[src/rtl/jtag_user_bridge.sv]
// JTAG user-register command bridge: decodes 32-bit command words from the
// TAP user data register and runs single-beat reads/writes on a simple
// request/acknowledge register bus. The response word is held for the TAP
// to capture. Everything runs in the tck domain.
module jtag_user_bridge #(
  parameter int unsigned ADDR_W    = 16,
  parameter int unsigned TIMEOUT   = 255,
  parameter logic [31:0] RESET_RSP = 32'hE6712945
) (
  input  logic              tck,
  input  logic              rst,
  input  logic [31:0]       cmd_data,
  input  logic              cmd_valid,
  output logic              cmd_ready,
  output logic [31:0]       rsp_data,
  output logic              bus_req,
  output logic              bus_we,
  output logic [ADDR_W-1:0] bus_addr,
  output logic [31:0]       bus_wdata,
  input  logic              bus_ack,
  input  logic [31:0]       bus_rdata
);

  // The counter only needs to reach TIMEOUT-1.
  localparam int unsigned CntW = (TIMEOUT > 1) ? $clog2(TIMEOUT) : 1;

  localparam logic [3:0] OpNop     = 4'h0;
  localparam logic [3:0] OpSetAddr = 4'h1;
  localparam logic [3:0] OpWriteLo = 4'h2;
  localparam logic [3:0] OpWriteHi = 4'h3;
  localparam logic [3:0] OpRead    = 4'h4;
  localparam logic [3:0] OpStatus  = 4'h5;

  typedef enum logic [0:0] {StIdle, StBus} state_e;

  state_e            state_q, state_d;
  logic [ADDR_W-1:0] addr_q, addr_d;
  logic [15:0]       wlo_q, wlo_d;
  logic              err_timeout_q, err_timeout_d;
  logic              err_overrun_q, err_overrun_d;
  logic              err_badop_q, err_badop_d;
  logic [31:0]       rsp_q, rsp_d;
  logic              req_q, req_d;
  logic              we_q, we_d;
  logic [31:0]       wdata_q, wdata_d;
  logic              ready_q, ready_d;
  logic [CntW-1:0]   cnt_q, cnt_d;

  logic [3:0]  opcode;
  logic [15:0] payload;
  logic        unused_cmd_bits;

  assign opcode          = cmd_data[31:28];
  assign payload         = cmd_data[15:0];
  assign unused_cmd_bits = ^cmd_data[27:16];

  assign cmd_ready = ready_q;
  assign rsp_data  = rsp_q;
  assign bus_req   = req_q;
  assign bus_we    = we_q;
  assign bus_addr  = addr_q;
  assign bus_wdata = wdata_q;

  // State register with synchronous reset.
  always_ff @(posedge tck) begin
    if (rst) begin
      state_q       <= StIdle;
      addr_q        <= '0;
      wlo_q         <= '0;
      err_timeout_q <= 1'b0;
      err_overrun_q <= 1'b0;
      err_badop_q   <= 1'b0;
      rsp_q         <= RESET_RSP;
      req_q         <= 1'b0;
      we_q          <= 1'b0;
      wdata_q       <= '0;
      ready_q       <= 1'b1;
      cnt_q         <= '0;
    end else begin
      state_q       <= state_d;
      addr_q        <= addr_d;
      wlo_q         <= wlo_d;
      err_timeout_q <= err_timeout_d;
      err_overrun_q <= err_overrun_d;
      err_badop_q   <= err_badop_d;
      rsp_q         <= rsp_d;
      req_q         <= req_d;
      we_q          <= we_d;
      wdata_q       <= wdata_d;
      ready_q       <= ready_d;
      cnt_q         <= cnt_d;
    end
  end

  // Command decode, bus sequencing and timeout handling.
  always_comb begin
    state_d       = state_q;
    addr_d        = addr_q;
    wlo_d         = wlo_q;
    err_timeout_d = err_timeout_q;
    err_overrun_d = err_overrun_q;
    err_badop_d   = err_badop_q;
    rsp_d         = rsp_q;
    req_d         = req_q;
    we_d          = we_q;
    wdata_d       = wdata_q;
    ready_d       = ready_q;
    cnt_d         = cnt_q;

    unique case (state_q)
      StIdle: begin
        if (cmd_valid) begin
          case (opcode)
            OpNop: ;
            OpSetAddr: addr_d = payload[ADDR_W-1:0];
            OpWriteLo: wlo_d = payload;
            OpWriteHi: begin
              wdata_d = {payload, wlo_q};
              we_d    = 1'b1;
              req_d   = 1'b1;
              ready_d = 1'b0;
              cnt_d   = '0;
              state_d = StBus;
            end
            OpRead: begin
              we_d    = 1'b0;
              req_d   = 1'b1;
              ready_d = 1'b0;
              cnt_d   = '0;
              state_d = StBus;
            end
            OpStatus: begin
              rsp_d = {4'hA, 9'h0, err_timeout_q, err_overrun_q, err_badop_q, 16'(addr_q)};
              err_timeout_d = 1'b0;
              err_overrun_d = 1'b0;
              err_badop_d   = 1'b0;
            end
            default: err_badop_d = 1'b1;
          endcase
        end
      end
      StBus: begin
        // Commands arriving mid-transaction are dropped.
        if (cmd_valid) err_overrun_d = 1'b1;
        if (bus_ack) begin
          state_d = StIdle;
          req_d   = 1'b0;
          we_d    = 1'b0;
          ready_d = 1'b1;
          addr_d  = addr_q + ADDR_W'(1);
          if (!we_q) rsp_d = bus_rdata;
        end else if (cnt_q == CntW'(TIMEOUT - 1)) begin
          // This was the TIMEOUT-th cycle with req high and no ack.
          state_d       = StIdle;
          req_d         = 1'b0;
          we_d          = 1'b0;
          ready_d       = 1'b1;
          err_timeout_d = 1'b1;
          if (!we_q) rsp_d = 32'hFFFF_FFFF;
        end else begin
          cnt_d = cnt_q + CntW'(1);
        end
      end
      default: state_d = StIdle;
    endcase
  end

endmodule

[config.mk]
export PLATFORM = ihp-sg13g2
export DESIGN_NAME = jtag_user_bridge
export DESIGN_NICKNAME = d
export VERILOG_FILES = /design/src/rtl/jtag_user_bridge.sv
export SDC_FILE = /design/constraint.sdc
export NUM_CORES = 1
export LEC_CHECK = 0
export BUFFER_PORTS_ARGS = -buffer_cell sg13g2_buf_2
export CAP_MARGIN = 20
export CORE_AREA = 20 20 165 168
export DETAILED_ROUTE_END_ITERATION = 10
export DIE_AREA = 0 0 185 188
export GPL_TIMING_DRIVEN = 0
export PLACE_DENSITY_LB_ADDON = 0.15
export SLEW_MARGIN = 20
export SYNTH_ARGS = -nofsm -noshare
export SYNTH_HDL_FRONTEND = slang
export SYNTH_SLANG_ARGS = --single-unit
[constraint.sdc]
create_clock -name tck -period 1.8 [get_ports tck]
set_input_delay 0.18 -clock tck [delete_from_list [all_inputs] [get_ports tck]]
set_output_delay 0.18 -clock tck [all_outputs]
set_load 0.02 [all_outputs]
-- Yosys cells after proc, flatten, opt, wreduce, memory -nomap -nowiden
Index checks and enable logic that the tools add are counted.
- word-level logic and storage cells: 88
- flip-flop bits (word level): 111
- input bits: 68
- output and inout bits: 83
- eq/ne operators: 18
- mux-type cells: 41
- reduce and logical (&&, ||, !) cells: 13
- bitwise logic cells: 2
- $add $sub $neg: 2
- operator list (operator ; count):
    $mux W32 ; 6
    $pmux W32 S2 ; 1
    $mux W16 ; 3
    $mux W8 ; 4
    $pmux W16 S2 ; 1
    $reduce_and A3 Y1 ; 7
    $mux W1 ; 17
    $add A16 B1 Y16 const B ; 1
    $pmux W1 S2 ; 8
    $pmux W8 S2 ; 1
    $ne A2 B2 Y1 const B ; 7
    $reduce_and A4 Y1 ; 3
    $add A8 B1 Y8 const B ; 1
    $eq A4 B2 Y1 const B ; 2
    $eq A4 B3 Y1 const B ; 2
    $eq A8 B8 Y1 const B ; 1
    $ne A2 B1 Y1 const B ; 3
    $reduce_or A5 Y1 ; 1
    $eq A4 B1 Y1 const B ; 1
    $logic_not A4 Y1 ; 1
    $ne A3 B1 Y1 const B ; 1
    $ne A3 B2 Y1 const B ; 1
    $not A1 Y1 ; 2
    $reduce_or A2 Y1 ; 1

-- Depth between registers and ports, before layout
Gate-level depths: netlist of the first run.
- depth in word-level cells: 5
- mapped depth: 8
- depth with buffers taken out: 5

-- Least setup slack after synthesis of the first run
OpenSTA, ideal clock, no wires.
- kind: reg-to-reg
- from: register addr_q[0] (netlist: bus_addr[0])
- to: register addr_q[15] (netlist: bus_addr[15])
- clock period less this slack: 1.288 ns
- required time: 1.680 ns
- buffers on the path: 2
- path slack: 0.512 ns
- library setup time: 0.120 ns
- cell stages (with the launch flop): 8
- data arrival time: 1.168 ns
- path through: dfrbpq_1 -> buf_16 -> nand4_1 -> buf_4 -> nor4_2 -> nand4_1 -> or4_1 -> nand3_1
- cells in the longest elaborated chain, start to end: 3
- RTL lines (item ; RTL line ; source):
    start, declared ; 37 ; logic [ADDR_W-1:0] addr_q, addr_d;
    start signal, assigned ; 81 ; addr_q <= addr_d;
    $add A16 B1 Y16 ; 150 ; addr_d = addr_q + ADDR_W'(1);
    $mux W16 ; 145 ; if (bus_ack) begin
    $pmux W16 S2 ; 110 ; unique case (state_q)
Every way passes these cells. The select of a mux whose other input is x is not followed.
A chain may end at the register's enable or synchronous reset.

-- Final worst setup path of the first run
- from: register state_q
- to: register addr_q[12] (netlist: bus_addr[12])
- cells in the longest elaborated chain, start to end: 3
- elaborated cells between the ends (all ways): 6
- those cells by class: eq/ne (3); mux (1); bitwise (1); reduce/logical (1)
- RTL lines (item ; RTL line ; source):
    start, declared ; 36 ; state_e state_q, state_d;
    start signal, assigned ; 67 ; state_q <= StIdle;
    start signal, assigned ; 80 ; state_q <= state_d;
    $not A1 Y1 (no source line) ; - ;
    $ne A2 B2 Y1 (no source line) or $ne A2 B1 Y1 (tied branches) ; - ;
    $reduce_and A3 Y1 (no source line) ; - ;
Parallel ways exist; a longest one is shown, timed or not.

==> results.toml, run 1 <==
[place]
place_congestion = 0.553
dp_hpwl_um = 21800
dpl_worst_slack_ps = 200
portBuffers = 135

[critical_path]
crit_slowest_cell = "buf_1"
crit_path_end_kind = "register"
arrival_ps = 1700
crit_chain = "buf_2 > buf_2 > buf_1 > nand2_1 > buf_1 > buf_2 > buf_1 > nor2_1 > a221oi_1 > a21oi_1"
required_ps = 1960
rr_startpoint = "state_q"
cp-startpoint = "state_q"
critPathMaxFanout = 8
critPathKind = "register to register"
startpoint_type = "register"
crit_buf_inv = 6
cpPeakStageDelay_ps = 190
crit_family = "buffers and inverters"

[job]
drv_cap = 0

[power_and_ir_drop]
p_leak_uw = 0.521
power.total_uw = 5680
pwr_density_cell_nw_per_um2 = 421
ir_worst_vdd_mv = 7.11

[routing]
vias = 5527
dr_wl_metal3_um = 10700
routed_wirelength_um = 26400
wl_per_cell_um = 27.3
drt_iter0_drc = 431
drt-pass1-iter-count = 5
detail_route.vias_per_cell = 5.72
drc = 0
ant_nets = 0
wl_metal4_um = 1340
wl_metal2_um = 14300

[floorplan]
dieArea_um2 = 34800
chipHeight_um = 188
initial_core_util = 0.499
core-area_um2 = 20800
pin_count = 151
tap_cells = 0
die_w_um = 185
fp-row-count = 38

[final_layout]
fin_nets = 1035
layout-drive-gt1-share = 0.198
antenna_cells = 0
syn2layout_area_growth_pct = 30.0

[timing]
setup-tns-final_ps = 0
hold_viol = 0
layout_min_cycle_time_ps = 1530
max_slew.worst_pin.slew_ps = 325
rsz0062_at_grt = "false"
drv_fanout = 1
finalClockSkew_ps = 18.9
period_share = 0.852
setup_viol = 0
hold_slack_ps = 81.0
maxSlewViolCount = 0
finalWorstSetupSlack_ps = 266
slew_headroom = 0.870
max_freq_mhz = 652

[global_routing]
overflow = 0
grt_pass1_vias = 5504
grtUsageTotal = 0.101
grt_pass1_wl_um = 39400
grt_max_degree = 17
antenna_found_initial = 0

[synth]
syn_inst = 657
netlist_area_um2 = 10400
synth_cell_types = 34
ys_seq_area_frac = 0.525
ys_warn_count = 1
syn_area_per_cell_um2 = 15.8
ys_seq_elements = 111

[clock_network]
cts_resized = 0
htreeDepth = 4
cts_setup_buffers = 0
cts_tree = "done"
clock-root-buffer = "buf_8"
cts_inserted_buffers = 17
clock_sinks = 111
clockBufferDepth = 2
clkTransAtPathRegs_ps = 30
hold_buffers = 0
clk_latency_ps = 310

[outcome]
status = "complete, but fails checks"
violations = "fanout limit"

[hold_path]
min_path_type = "primary input to register"
min_from = "cmd_valid"
path summary, 6_finish.rpt:
path / to / slack (ps) / cells after the start
worst max-delay path: bus_addr[12] / 270 / 10
worst min-delay path: err_overrun_q / 80 / 3
worst max register to register: bus_addr[12] / 270 / 10
worst min register to register: bus_wdata[11] / 290 / 2
cells in the mapped netlist (all sizes together):
| cell type | number | area share |
|---|---|---|
| mux2 | 2 | 0.0035 |
| nor2b | 3 | 0.0026 |
| nand2 | 120 | 0.084 |
| and3 | 1 | 0.0012 |
| nor4 | 16 | 0.019 |
| buf | 56 | 0.059 |
| inv | 33 | 0.018 |
| a22oi | 15 | 0.016 |
| a221oi | 5 | 0.0070 |
| a21o | 7 | 0.0086 |
| or4 | 5 | 0.0070 |
| nand3 | 51 | 0.045 |
| tiehi | 1 | 0.00070 |
| dfrbpq | 111 | 0.52 |
| xnor2 | 3 | 0.0042 |
| xor2 | 4 | 0.0056 |
| or2 | 20 | 0.018 |
| o21ai | 41 | 0.036 |
| nand3b | 5 | 0.0061 |
| nand4 | 4 | 0.0042 |
| a21oi | 101 | 0.089 |
| nor3 | 15 | 0.014 |
| nor2 | 28 | 0.020 |
| and2 | 5 | 0.0044 |
| nand2b | 5 | 0.0044 |
cell families after synthesis:
| logic type | Yosys count | synth area share |
|---|---|---|
| XOR/XNOR | 7 | 0.00980 |
| AND/OR/NAND/NOR | 278 | 0.229 |
| multiplexers | 2 | 0.00350 |
| AO/OA/AOI/OAI | 169 | 0.156 |
| buffers and inverters | 89 | 0.0765 |
| other | 1 | 0.000700 |
| flip-flops | 111 | 0.525 |
final cells by class:
type | instances | area [um2]
multi-input combinational | 456 | 4130
inverter | 33 | 181
clock buffer | 17 | 749
buffer | 56 | 611
tie | 111 | 806
clock inverter | 1 | 5.44
fill | 1109 | 7280
sequential | 111 | 5440
timing repair buffer | 181 | 1560
worst min-delay path, stage by stage:
cell	delay, ps
buf_2	70
nand2_1	40
a21oi_1	60
registers in the layout, indices dropped and copies added, names as in the netlist, 8 cells and up:
name and flops:
bus_addr 16, bus_wdata 32, cnt_q 8, rsp_data 32, wlo_q 16
layout by cell type (no fill, tap or decap), drive strengths merged:
| master | count |
|---|---|
| tiehi | 111 |
| inv | 34 |
| dfrbpq | 111 |
| a221oi | 5 |
| or2 | 20 |
| buf | 254 |
| a21o | 7 |
| xnor2 | 3 |
| mux2 | 2 |
| nor2b | 3 |
| nand3b | 5 |
| a22oi | 15 |
| a21oi | 101 |
| nor4 | 16 |
| and2 | 5 |
| o21ai | 41 |
| nor3 | 15 |
| and3 | 1 |
| nand3 | 51 |
| nand2 | 120 |
| nand4 | 4 |
| xor2 | 4 |
| or4 | 5 |
| nor2 | 28 |
| nand2b | 5 |
metrics by stage:
stage | area, um2 | instances | utilization
after detailed placement | 12700 | 948 | 0.613
after global placement | 12400 | 902 | 0.597
final | 13500 | 966 | 0.649
after global routing | 13500 | 966 | 0.649
after CTS | 13500 | 966 | 0.649
after floorplan | 11200 | 767 | -
report_power, final:
part           switching (uW)  total [uW]  internal (uW)
sequential               14.9        3350           3340
combinational             190         292            103
clock                     703        2040           1330
metal layers:
metal   GRT usage  part of all wire
Metal4    0.00660             0.051
Metal5          0           0.00068
Metal3      0.147              0.41
Metal2      0.263              0.54
(Power assumes the default switching activity.)
==> inputs of run 2 (changes only) <==
--- a/config.mk
+++ b/config.mk
@@ -7,9 +7,9 @@
 export LEC_CHECK = 0
 export BUFFER_PORTS_ARGS = -buffer_cell sg13g2_buf_2
 export CAP_MARGIN = 20
-export CORE_AREA = 20 20 165 168
+export CORE_AREA = 20 20 130 215
 export DETAILED_ROUTE_END_ITERATION = 10
-export DIE_AREA = 0 0 185 188
+export DIE_AREA = 0 0 150 235
 export GPL_TIMING_DRIVEN = 0
 export PLACE_DENSITY_LB_ADDON = 0.15
 export SLEW_MARGIN = 20
==> constraint.sdc (replaced) <==
create_clock -name tck -period 1.95 [get_ports tck]
set_input_delay 0.195 -clock tck [delete_from_list [all_inputs] [get_ports tck]]
set_output_delay 0.195 -clock tck [all_outputs]
set_load 0.02 [all_outputs]
==> run 2 against run 1 <==
Critical endpoint is now bus_addr[9]. Highest routed layer unchanged. Via count up 2.6%. The run still ends with fanout limit unresolved. Largest power group unchanged. Final cell count is the same. Clock skew down 12 ps. Register-to-register slack got worse by 140 ps. Clock-buffer cell count did not move. Wire length is 4.4% higher. Non-clock buffer count unchanged. Die area up 1.4%.
==> results.toml, run 2 (same netlist as run 1, synthesis figures left out) <==
[outcome]
status = "complete, but fails checks"
violations = "fanout limit"

[critical_path]
crit_path_end_kind = "register"
crit_family = "simple AND/OR/NAND/NOR gates"
crit_slowest_cell = "nor3_1"
startpoint_type = "register"
required_ps = 2130
cpMostUsedCell = "buf_1"
cpPeakStageDelay_ps = 330
critPathKind = "register to register"
critPathMaxFanout = 8
crit_buf_inv = 4
crit_chain = "buf_16 > buf_1 > nand4_1 > buf_4 > buf_1 > nor3_1 > a21oi_1 > nor4_1 > and2_1"
arrival_ps = 2000

[global_routing]
grt_pass1_vias = 5512
grt_pass1_wl_um = 40400
grtUsageTotal = 0.107
antenna_found_initial = 0
gr-usage-metal3 = 0.138
gr-usage-metal2 = 0.285
overflow = 0
busiest_layer = "Metal2"
grt_max_degree = 17
gr-usage-metal4 = 0.0222

[routing]
detail_route.vias_per_cell = 5.87
routed_wirelength_um = 27500
drt_iter0_drc = 397
drt-pass1-iter-count = 4
wl_per_cell_um = 28.5
drc = 0
vias = 5668
ant_nets = 0

[floorplan]
dieArea_um2 = 35300
chipHeight_um = 235
pin_count = 151
fp-row-count = 50
die_w_um = 150
core-area_um2 = 20700
tap_cells = 0
initial_core_util = 0.501

[hold_path]
min_path_type = "primary input to register"

[power_and_ir_drop]
switching_power_uw = 836
pwr_density_cell_nw_per_um2 = 389
intPower_uw = 4400
seq_power_share = 0.590
pwr-share-comb = 0.053
p_clk_frac = 0.357
ir_worst_vdd_mv = 7.40
swShare = 0.159
p_leak_uw = 0.518

[clock_network]
clkTransAtPathRegs_ps = 30
clock_sinks = 111
clockBufferDepth = 2
cts_tree = "done"
htreeDepth = 4
clock-root-buffer = "buf_8"
clk_latency_ps = 300
cts_resized = 0
cts_inserted_buffers = 17
cts_setup_buffers = 0
hold_buffers = 0

[timing]
layout_min_cycle_time_ps = 1820
rsz0062_at_grt = "false"
maxSlewViolCount = 0
setup-tns-final_ps = 0
hold_viol = 0
slew_headroom = 0.865
max_slew.worst_pin.slew_ps = 340
hold_slack_ps = 90.0
max_freq_mhz = 549
finalClockSkew_ps = 7.33
period_share = 0.934
drv_fanout = 1
setup_viol = 0

[final_layout]
final_cell_mix = "157 x buf_2, 120 x nand2_1, 111 x dfrbpq_1, 111 x tiehi, 100 x a21oi_1"
layout_commonest_cell = "buf_2"
layout-drive-gt1-share = 0.198
syn2layout_area_growth_pct = 30.0
fin_nets = 1035
fillCellCount = 1109
antenna_cells = 0

[place]
dp_hpwl_um = 23200
place_congestion = 0.562
portBuffers = 135

[job]
drv_cap = 0
==> run 2: cell counts in the layout (fill, tap and decap cells not counted) <==
Identical to the previous run, type by type.
==> run 2: power by group through the flow <==
stage	Combinational, uW	Clock, uW	Sequential (uW)
3_5_place_dp	269	0	3120
2_1_floorplan	126	0	3130
3_3_place_gp	248	0	3120
5_1_grt	302	1980	3090
4_1_cts	270	1900	3090
6_report	275	1870	3090
==> run 2: worst paths after layout <==
path | endpoint | startpoint | cells past startpoint | slack [ps]
worst min-delay path | bus_wdata[29] | cmd_data[13] | 3 | 90
worst min register to register | err_badop_q | err_badop_q | 2 | 290
worst max-delay path | bus_addr[9] | bus_addr[0] | 9 | 130
worst max register to register | bus_addr[9] | bus_addr[0] | 9 | 130
==> run 2: area by class of cell <==
class	instances	area, um2	share of cell area
Clock buffer	17	749	0.0556
Clock inverter	1	5.44	0.000404
Timing Repair Buffer	181	1560	0.116
Inverter	33	181	0.0135
Tie cell	111	806	0.0598
Sequential cell	111	5440	0.403
Buffer	56	611	0.0454
Multi-Input combinational cell	456	4130	0.306
==> run 2: metrics by stage <==
| stage | setup WS (ps) | utilization | cells | cell area (um2) | power, uW |
|---|---|---|---|---|---|
| finish | 128 | 0.652 | 966 | 13500 | 5240 |
| global route | 13.6 | 0.652 | 966 | 13500 | 5370 |
| CTS | 191 | 0.652 | 966 | 13500 | 5260 |
| detailed placement | 213 | 0.615 | 948 | 12700 | 3390 |
| global placement | 605 | 0.599 | 902 | 12400 | 3370 |
| floorplan | 662 | - | 767 | 11200 | 3260 |
==> run 2: worst min-delay path, delay by kind of cell <==
kind,cells,cell delay (ps)
AOI/OAI and AO/OA,1,50
buffers and inverters,1,70
and+or+nand+nor,1,30
==> run 2: routing by layer <==
metal | routed length (um) | vias to the layer above
Metal1 | - | 2839
Metal2 | 14500 | 2569
Metal3 | 10400 | 254
Metal4 | 2620 | 6
Metal5 | 4 | -
==> inputs of run 3 (changes only) <==
--- a/config.mk
+++ b/config.mk
@@ -11,7 +11,7 @@
 export DETAILED_ROUTE_END_ITERATION = 10
 export DIE_AREA = 0 0 150 235
 export GPL_TIMING_DRIVEN = 0
-export PLACE_DENSITY_LB_ADDON = 0.15
+export PLACE_DENSITY = 0.75
 export SLEW_MARGIN = 20
 export SYNTH_ARGS = -nofsm -noshare
 export SYNTH_HDL_FRONTEND = slang
==> run 3 against run 2 <==
The run still ends with fanout limit unresolved. Wire length decreased by 0.58%. Final cell count stayed put. Combinational power about the same. First-iteration DRC count down 6.3%. Utilization unchanged. Non-clock buffer count stayed put.
==> results.toml, run 3 (same netlist as run 1, synthesis figures left out) <==
[routing]
drt_iter0_drc = 372
detail_route.vias_per_cell = 5.78
vias = 5579
drc = 0
routed_wirelength_um = 27400
wl_per_cell_um = 28.3
ant_nets = 0
drt-pass1-iter-count = 4

[power_and_ir_drop]
intPower_uw = 4400
swShare = 0.158
switching_power_uw = 829
ir_worst_vdd_mv = 10.9
p_clk_frac = 0.357
seq_power_share = 0.591
p_leak_uw = 0.509
pwr-share-comb = 0.052
pwr_density_cell_nw_per_um2 = 388

[critical_path]
rr_endpoint = "bus_addr[9]"
rr_startpoint = "bus_addr[0]"
required_ps = 2130
r2r_slack_ps = 200
arrival_ps = 1930
crit_path_end_kind = "register"
reg2regPathDepth = 9
critPathMaxFanout = 8
startpoint_type = "register"
critPathKind = "register to register"

[timing]
max_slew.worst_pin.slew_ps = 344
setup_viol = 0
rsz0062_at_grt = "false"
hold_slack_ps = 86.7
setup-tns-final_ps = 0
maxSlewViolCount = 0
layout_min_cycle_time_ps = 1750
period_share = 0.897
finalWorstSetupSlack_ps = 202
finalClockSkew_ps = 1.70
drv_fanout = 1
max_freq_mhz = 572
slew_headroom = 0.863
hold_viol = 0

[hold_path]
hold_path_depth = 3
min_path_type = "primary input to register"
min_from = "cmd_data[11]"
min_to = "wlo_q[11]"

[floorplan]
chipHeight_um = 235
fp-row-count = 50
pin_count = 151
tap_cells = 0
core-area_um2 = 20700
dieArea_um2 = 35300
die_w_um = 150
initial_core_util = 0.501

[place]
dp_hpwl_um = 23100
place_inst = 948
dpl_worst_slack_ps = 255
portBuffers = 135
place_congestion = 0.564
dpl_cell_area_um2 = 12700

[clock_network]
cts_inserted_buffers = 17
clock-root-buffer = "buf_8"
clockBufferDepth = 2
clock_sinks = 111
htreeDepth = 4
clk_latency_ps = 300
cts_resized = 0
clkTransAtPathRegs_ps = 30
cts_setup_buffers = 0
hold_buffers = 0
cts_tree = "done"

[final_layout]
syn2layout_area_growth_pct = 30.0
register_area_um2 = 5440
layout_commonest_cell = "buf_2"
fin_nets = 1035
final_cells = 966
final_cell_mix = "157 x buf_2, 120 x nand2_1, 111 x dfrbpq_1, 111 x tiehi, 100 x a21oi_1"
antenna_cells = 0
final_cell_area_um2 = 13500
fillCellCount = 1140
layout-drive-gt1-share = 0.198
multi_input_area_um2 = 4130

[global_routing]
grt_pass1_vias = 5402
overflow = 0
antenna_found_initial = 0
grt_pass1_wl_um = 40100
grt_max_degree = 17
grtUsageTotal = 0.106

[outcome]
violations = "fanout limit"
status = "complete, but fails checks"

[job]
drv_cap = 0
## run 3: final cells by class
class,instances,area share
repair buffers,181,0.116
clock inverters,1,0.000404
tie cells,111,0.0598
clock buffers,17,0.0556
multi-input cells,456,0.306
inverters,33,0.0135
plain buffers,56,0.0454
flip-flops and latches,111,0.403
## run 3: metal layers
layer   vias up  GRT usage  routed length (um)  share of wire
Metal1     2841          -                   -              -
Metal2     2471      0.293               14800           0.54
Metal3      262      0.138               10300           0.38
Metal4        5     0.0127                2260          0.083
Metal5        -          0                  36         0.0013
## run 3: worst max-delay path by stage
stage,cells past startpoint,from,endpoint,slack [ps]
floorplan,7,bus_addr[0],bus_addr[15],660
global placement,7,cnt_q[4],rsp_data[10],610
detailed placement,9,bus_addr[0],bus_addr[15],250
CTS,9,bus_addr[0],bus_addr[9],250
global route,9,bus_addr[0],bus_addr[9],100
finish,9,bus_addr[0],bus_addr[9],200
## run 3: power by group through the flow
stage / combinational (uW) / sequential [uW] / clock (uW)
floorplan: 126 / 3130 / 0
global placement: 248 / 3120 / 0
detailed placement: 266 / 3120 / 0
CTS: 267 / 3090 / 1890
global route: 300 / 3090 / 1960
finish: 273 / 3090 / 1870
## run 3: metrics by stage
step            util  total power (uW)
3_5_place_dp   0.615              3390
5_1_grt        0.652              5360
3_3_place_gp   0.599              3370
2_1_floorplan      -              3260
4_1_cts        0.652              5250
6_report       0.652              5230
## run 3: worst max-delay path, stage by stage (launching register included)
cell and delay [ps]:
dfrbpq_1 230, buf_16 100, buf_1 180, nand4_1 150
buf_4 100, buf_1 150, nor3_1 270, a21oi_1 130
nor4_1 190, and2_1 120
